File: src/rtl/pipe_stage_reg.sv
// Pipeline stage register with valid/ready handshake: a main entry that drives
// the outputs, plus an optional skid entry that lets inReady come from a flop.
module pipe_stage_reg #(
  parameter int unsigned DATA_W      = 134,
  parameter int unsigned SKID        = 1,
  parameter int unsigned BUBBLE_ZERO = 1
) (
  input  logic              clk,
  input  logic              rst_n,
  input  logic              flush,
  input  logic              inValid,
  output logic              inReady,
  input  logic [DATA_W-1:0] inData,
  output logic              outValid,
  input  logic              outReady,
  output logic [DATA_W-1:0] outData,
  output logic [1:0]        occupancy
);

  logic              main_vld_p1;
  logic [DATA_W-1:0] main_data_p1;
  logic              skid_vld_p1;

  logic              accept;
  logic              issue;
  logic              main_free;

  logic              main_vld_d;
  logic              main_load;
  logic [DATA_W-1:0] main_data_d;

  function automatic logic [DATA_W-1:0] bubble_mask(
    input logic              vld,
    input logic [DATA_W-1:0] data
  );
    if ((BUBBLE_ZERO != 0) && !vld) begin
      return '0;
    end
    return data;
  endfunction

  assign accept    = inValid & inReady;
  assign issue     = main_vld_p1 & outReady;
  assign main_free = ~main_vld_p1 | issue;

  generate
    if (SKID != 0) begin : g_skid
      logic              skid_vld_d;
      logic              skid_load;
      logic              ready_q;
      logic [DATA_W-1:0] skid_data_p1;

      always_comb begin
        main_vld_d  = main_vld_p1;
        main_load   = 1'b0;
        main_data_d = skid_data_p1;
        skid_vld_d  = skid_vld_p1;
        skid_load   = 1'b0;
        if (flush) begin
          main_vld_d = 1'b0;
          skid_vld_d = 1'b0;
        end else if (main_free) begin
          // The older skid entry always wins the main slot to keep arrival order.
          if (skid_vld_p1) begin
            main_load   = 1'b1;
            main_vld_d  = 1'b1;
            main_data_d = skid_data_p1;
            skid_vld_d  = accept;
            skid_load   = accept;
          end else if (accept) begin
            main_load   = 1'b1;
            main_vld_d  = 1'b1;
            main_data_d = inData;
          end else begin
            main_vld_d = 1'b0;
          end
        end else if (accept) begin
          skid_load  = 1'b1;
          skid_vld_d = 1'b1;
        end
      end

      // Skid entry and its registered ready
      always_ff @(posedge clk or negedge rst_n) begin
        if (!rst_n) begin
          skid_vld_p1  <= 1'b0;
          skid_data_p1 <= '0;
          ready_q      <= 1'b1;
        end else begin
          skid_vld_p1 <= skid_vld_d;
          ready_q     <= ~skid_vld_d;
          if (skid_load) begin
            skid_data_p1 <= inData;
          end
        end
      end

      assign inReady = ready_q;

`ifndef SYNTHESIS
      a_skid_behind_main: assert property (@(posedge clk) disable iff (!rst_n)
        skid_vld_p1 |-> main_vld_p1);
      a_ready_tracks_skid: assert property (@(posedge clk) disable iff (!rst_n)
        inReady == !skid_vld_p1);
`endif
    end else begin : g_single
      always_comb begin
        main_vld_d  = main_vld_p1;
        main_load   = 1'b0;
        main_data_d = inData;
        if (flush) begin
          main_vld_d = 1'b0;
        end else if (main_free) begin
          main_vld_d = accept;
          main_load  = accept;
        end
      end

      assign skid_vld_p1 = 1'b0;
      assign inReady     = main_free;
    end
  endgenerate

  // Main entry, drives the outputs
  always_ff @(posedge clk or negedge rst_n) begin
    if (!rst_n) begin
      main_vld_p1  <= 1'b0;
      main_data_p1 <= '0;
    end else begin
      main_vld_p1 <= main_vld_d;
      if (main_load) begin
        main_data_p1 <= main_data_d;
      end
    end
  end

  assign outValid  = main_vld_p1;
  assign outData   = bubble_mask(main_vld_p1, main_data_p1);
  assign occupancy = {1'b0, main_vld_p1} + {1'b0, skid_vld_p1};

`ifndef SYNTHESIS
  a_occupancy_bound: assert property (@(posedge clk) disable iff (!rst_n)
    occupancy <= ((SKID != 0) ? 2'd2 : 2'd1));
`endif

endmodule

File: config.mk
export PLATFORM = ihp-sg13g2
export DESIGN_NAME = pipe_stage_reg
export DESIGN_NICKNAME = d
export VERILOG_FILES = /design/src/rtl/pipe_stage_reg.sv
export SDC_FILE = /design/constraint.sdc
export NUM_CORES = 1
export LEC_CHECK = 0
export BUFFER_PORTS_ARGS = -buffer_cell sg13g2_buf_4
export CORE_ASPECT_RATIO = 0.6
export CORE_MARGIN = 18
export CORE_UTILIZATION = 50
export DETAILED_ROUTE_END_ITERATION = 12
export PLACE_DENSITY = 0.77
export SYNTH_ARGS = -nofsm -noshare
export SYNTH_HDL_FRONTEND = slang
export SYNTH_SLANG_ARGS = --single-unit
File: constraint.sdc
create_clock -name clk -period 1.2 [get_ports clk]
set_input_delay 0.24 -clock clk [delete_from_list [all_inputs] [get_ports clk]]
set_output_delay 0.24 -clock clk [all_outputs]
set_load 0.005 [all_outputs]
==> impl_summary.log <==
INFO  metric finalWirelength = 46260 um
INFO  metric critical_path.max_stage_delay = 0.20 ns
INFO  metric max_cap_viol_count = 0
INFO  metric dp_hpwl = 34120 um
INFO  metric area.sequential = 0.01328 sq mm
INFO  metric critical_path_arrival = 1.45 ns
INFO  metric timing_hold_violations_final = 0
INFO  metric sum_of_overflow_across_all_layers_after_global_routing = 0
INFO  metric synth_top_area_cell = sg13g2_dfrbpq_1
INFO  metric ys_seq_area_share = 58.09%
INFO  metric root_buffer = sg13g2_buf_8
INFO  metric multi_input_area = 0.008698 sq mm
INFO  metric synth_cells = roughly 890
INFO  metric cp_slowest_cell = sg13g2_dfrbpq_2
INFO  metric track_usage = 9.327%
INFO  metric synthesis.area = 0.02285 sq mm
INFO  metric layout-area-overhead-vs-synth = 44.79%
INFO  metric cts.path.max_buffers = 3
INFO  metric route.antenna.remaining_nets = 0
INFO  metric antenna_found_initial = 0
INFO  metric grt_pass1_vias = 9370
INFO  metric failed_checks = setup timing
INFO  metric drive_gt1_share = about 36%
INFO  metric numCtsBuffers = 43
INFO  metric post_place_setup_slack = -0.1597 ns
INFO  metric crit_chain = nor2b_2 -> nor4_2 -> buf_2 -> buf_16 -> buf_8 -> buf_8 -> mux2_1 -> mux2_1
INFO  metric layout_worst_path_cycle_share = 104.8%
INFO  metric setup_viol = 152
INFO  metric run_status = complete, but fails checks
INFO  metric io_pins = 277
INFO  metric slew_headroom = approximately nine tenths
INFO  metric finish.utilization = between 70% and 80%
INFO  metric worst_skew_pair.late_latency = 0.31 ns
INFO  metric post_route_skew = 0.007189 ns
INFO  metric synth_top_cell_area_share = between 50% and 60%
INFO  metric path_buf_inv = 4
INFO  metric cellLeakagePower = roughly 1200 nW
INFO  metric finish.cell_count_without_fillers = 1346
INFO  metric initial_core_util = 51.03%
INFO  metric clock_tree.htree_level_count = 3
INFO  metric critPathCaptureType = register
INFO  metric antenna_cells = 0
INFO  metric cell_count_after_placement = 1279
INFO  metric vias = 8111
INFO  metric final_net_count = between 1000 and 1500
INFO  metric std_cell_rows = 43
INFO  metric setup.worst_path.start = outValid
INFO  metric worst_setup_path_start_kind = register
INFO  metric vdd.ir_drop.worst = 0.01836 V
INFO  metric synthesized_flop_and_latch_total = 271
INFO  metric drc = 0
INFO  metric maximum_number_of_pins_on_one_net_before_global_route_repair = 9
INFO  metric clock.fmax = 795.4 MHz
INFO  metric avgViaCountPerCell = 6.026
INFO  metric ys_types = 20
INFO  metric coreArea = ~0.045 sq mm
INFO  metric tapCellCount = 0
INFO  metric die-height = 201.6 um
INFO  metric synthesis.yosys.warnings = 1
INFO  metric grt_first_pass_wirelength = 69090 um
INFO  metric design.die.area = 0.06290 sq mm
INFO  metric cts_tree = built
INFO  metric critPathKind = reg2reg
INFO  metric p_total = 31.20 mW
INFO  metric routabilityCongestion = 0.5496
INFO  metric wl_per_cell = 34.37 um
INFO  metric fanout_violations = 0
INFO  metric synth_area_per_cell = 25.82 sq um
INFO  metric fill_cells = 1579
INFO  metric setup_repair_after_global_routing_missed_its_margin = yes
INFO  metric cts.sinks = 271
INFO  metric drt_iter0_drc = between 200 and 300
INFO  metric portBuffers = 276
INFO  metric final_max_slew_viol_count = 0
INFO  metric r2r_start = outValid
INFO  metric postSynthNetCount = 1024
INFO  metric crit_path_max_fanout = 8
INFO  metric timing.final.ws_setup = -0.05718 ns
INFO  metric clkTransAtPathRegs = 0.03 ns
INFO  metric firstDrtPassIters = 4
INFO  metric most_common_library_cell_in_the_layout_ignoring_fill_and_taps = sg13g2_mux2_1
INFO  metric hp-class = in2reg
INFO  metric critical_path_required = 1.39 ns
INFO  metric hold_path.startpoint = inData[107]
INFO  metric layout_common_cells = sg13g2_mux2_1, sg13g2_dfrbpq_1, sg13g2_buf_4
INFO  metric floorplan.die.width = 312.0 um
INFO  metric timing.final.crit_period = roughly 1.3 ns
INFO  metric crit_path_max_delay_family = buffers and inverters
INFO  metric timing_worst_slew_pin_value = 0.2283 ns
INFO  metric post_synth_main_area_contributors = sg13g2_dfrbpq_1, sg13g2_mux2_1, sg13g2_and2_1
INFO  metric power.density_cell_area = 942.7 mW/mm^2
-- through the flow --
step	TNS (ns)	hold WS (ns)	cell area [sq um]
after floorplan	0	0.2976	22850
after global placement	-12.66	0.3078	28560
after detailed placement	-17.18	0.3084	28560
after CTS	-10.51	0.09453	32080
after global routing	-27.02	0.08222	33090
final	-2.310	0.1291	33090
-- kinds of logic after synthesis --
family	Yosys count	synth area share, %
flops	271	58.09
simple gates	144	5.811
buf+inv	63	3.962
compound gates	4	0.1588
xor+xnor	1	0.06351
mux	402	31.91
-- where the power goes --
part / total (mW) / internal (mW) / switching (mW)
registers: 17.7 / 16.5 / 1.21
clock network: 8.05 / 5.37 / 2.67
logic: 5.47 / 3.93 / 1.54
-- final timing paths --
| path | cells after the start | slack [ns] | end |
|---|---|---|---|
| setup / recovery | 8 | -0.06 | main_data_p1[112] |
| hold / removal | 2 | 0.13 | g_skid.skid_data_p1[107] |
| setup reg to reg | 8 | -0.06 | main_data_p1[112] |
| hold reg to reg | 1 | 0.31 | main_data_p1[88] |
| max in group asynchronous | 4 | 0.54 | g_skid.skid_data_p1[49] |
| min in group asynchronous | 2 | 0.29 | main_data_p1[83] |
-- sequential cells by signal, indices dropped and copies added, names as in the netlist --
signal / count
main_data_p1: 134
g_skid.skid_data_p1: 134
outValid: 1
skid_vld_p1: 1
inReady: 1
-- synth_stat cells --
| library cell | number |
|---|---|
| sg13g2_xor2_1 | 1 |
| sg13g2_nor2_1 | 2 |
| sg13g2_nor3_2 | 1 |
| sg13g2_and2_1 | 135 |
| sg13g2_buf_2 | 9 |
| sg13g2_buf_8 | 14 |
| sg13g2_buf_4 | 23 |
| sg13g2_nand2b_1 | 1 |
| sg13g2_nand2_1 | 1 |
| sg13g2_dfrbpq_1 | 271 |
| sg13g2_buf_1 | 15 |
| sg13g2_inv_1 | 1 |
| sg13g2_o21ai_1 | 1 |
| sg13g2_a21oi_1 | 3 |
| sg13g2_buf_16 | 1 |
| sg13g2_nor4_2 | 1 |
| sg13g2_nor2b_2 | 1 |
| sg13g2_or3_1 | 1 |
| sg13g2_nor2b_1 | 1 |
| sg13g2_mux2_1 | 402 |
-- timing repair --
action                                  CTS  global route
hold buffers                              0             0
pin swaps                                 2             3
setup buffers                            11             6
resized for setup                       128            77
endpoints found under the setup margin  298           395
-- metal layers --
metal	vias up	GRT usage (%)	share of wire [%]	routed length, um
Metal5	-	0	0	0
Metal4	0	0	0.45	210
Metal3	46	15.69	45	20630
Metal2	3810	22.26	55	25420
Metal1	4255	-	-	-
-- final cells by class --
type / instances / area share [%]
Clock inverter: 1 / 0.01645
Sequential cell: 271 / 40.13
Timing Repair Buffer: 473 / 27.43
Clock buffer: 49 / 6.125
Multi-Input combinational cell: 551 / 26.29
Inverter: 1 / 0.01645
Power figures use the tool's default switching activity.
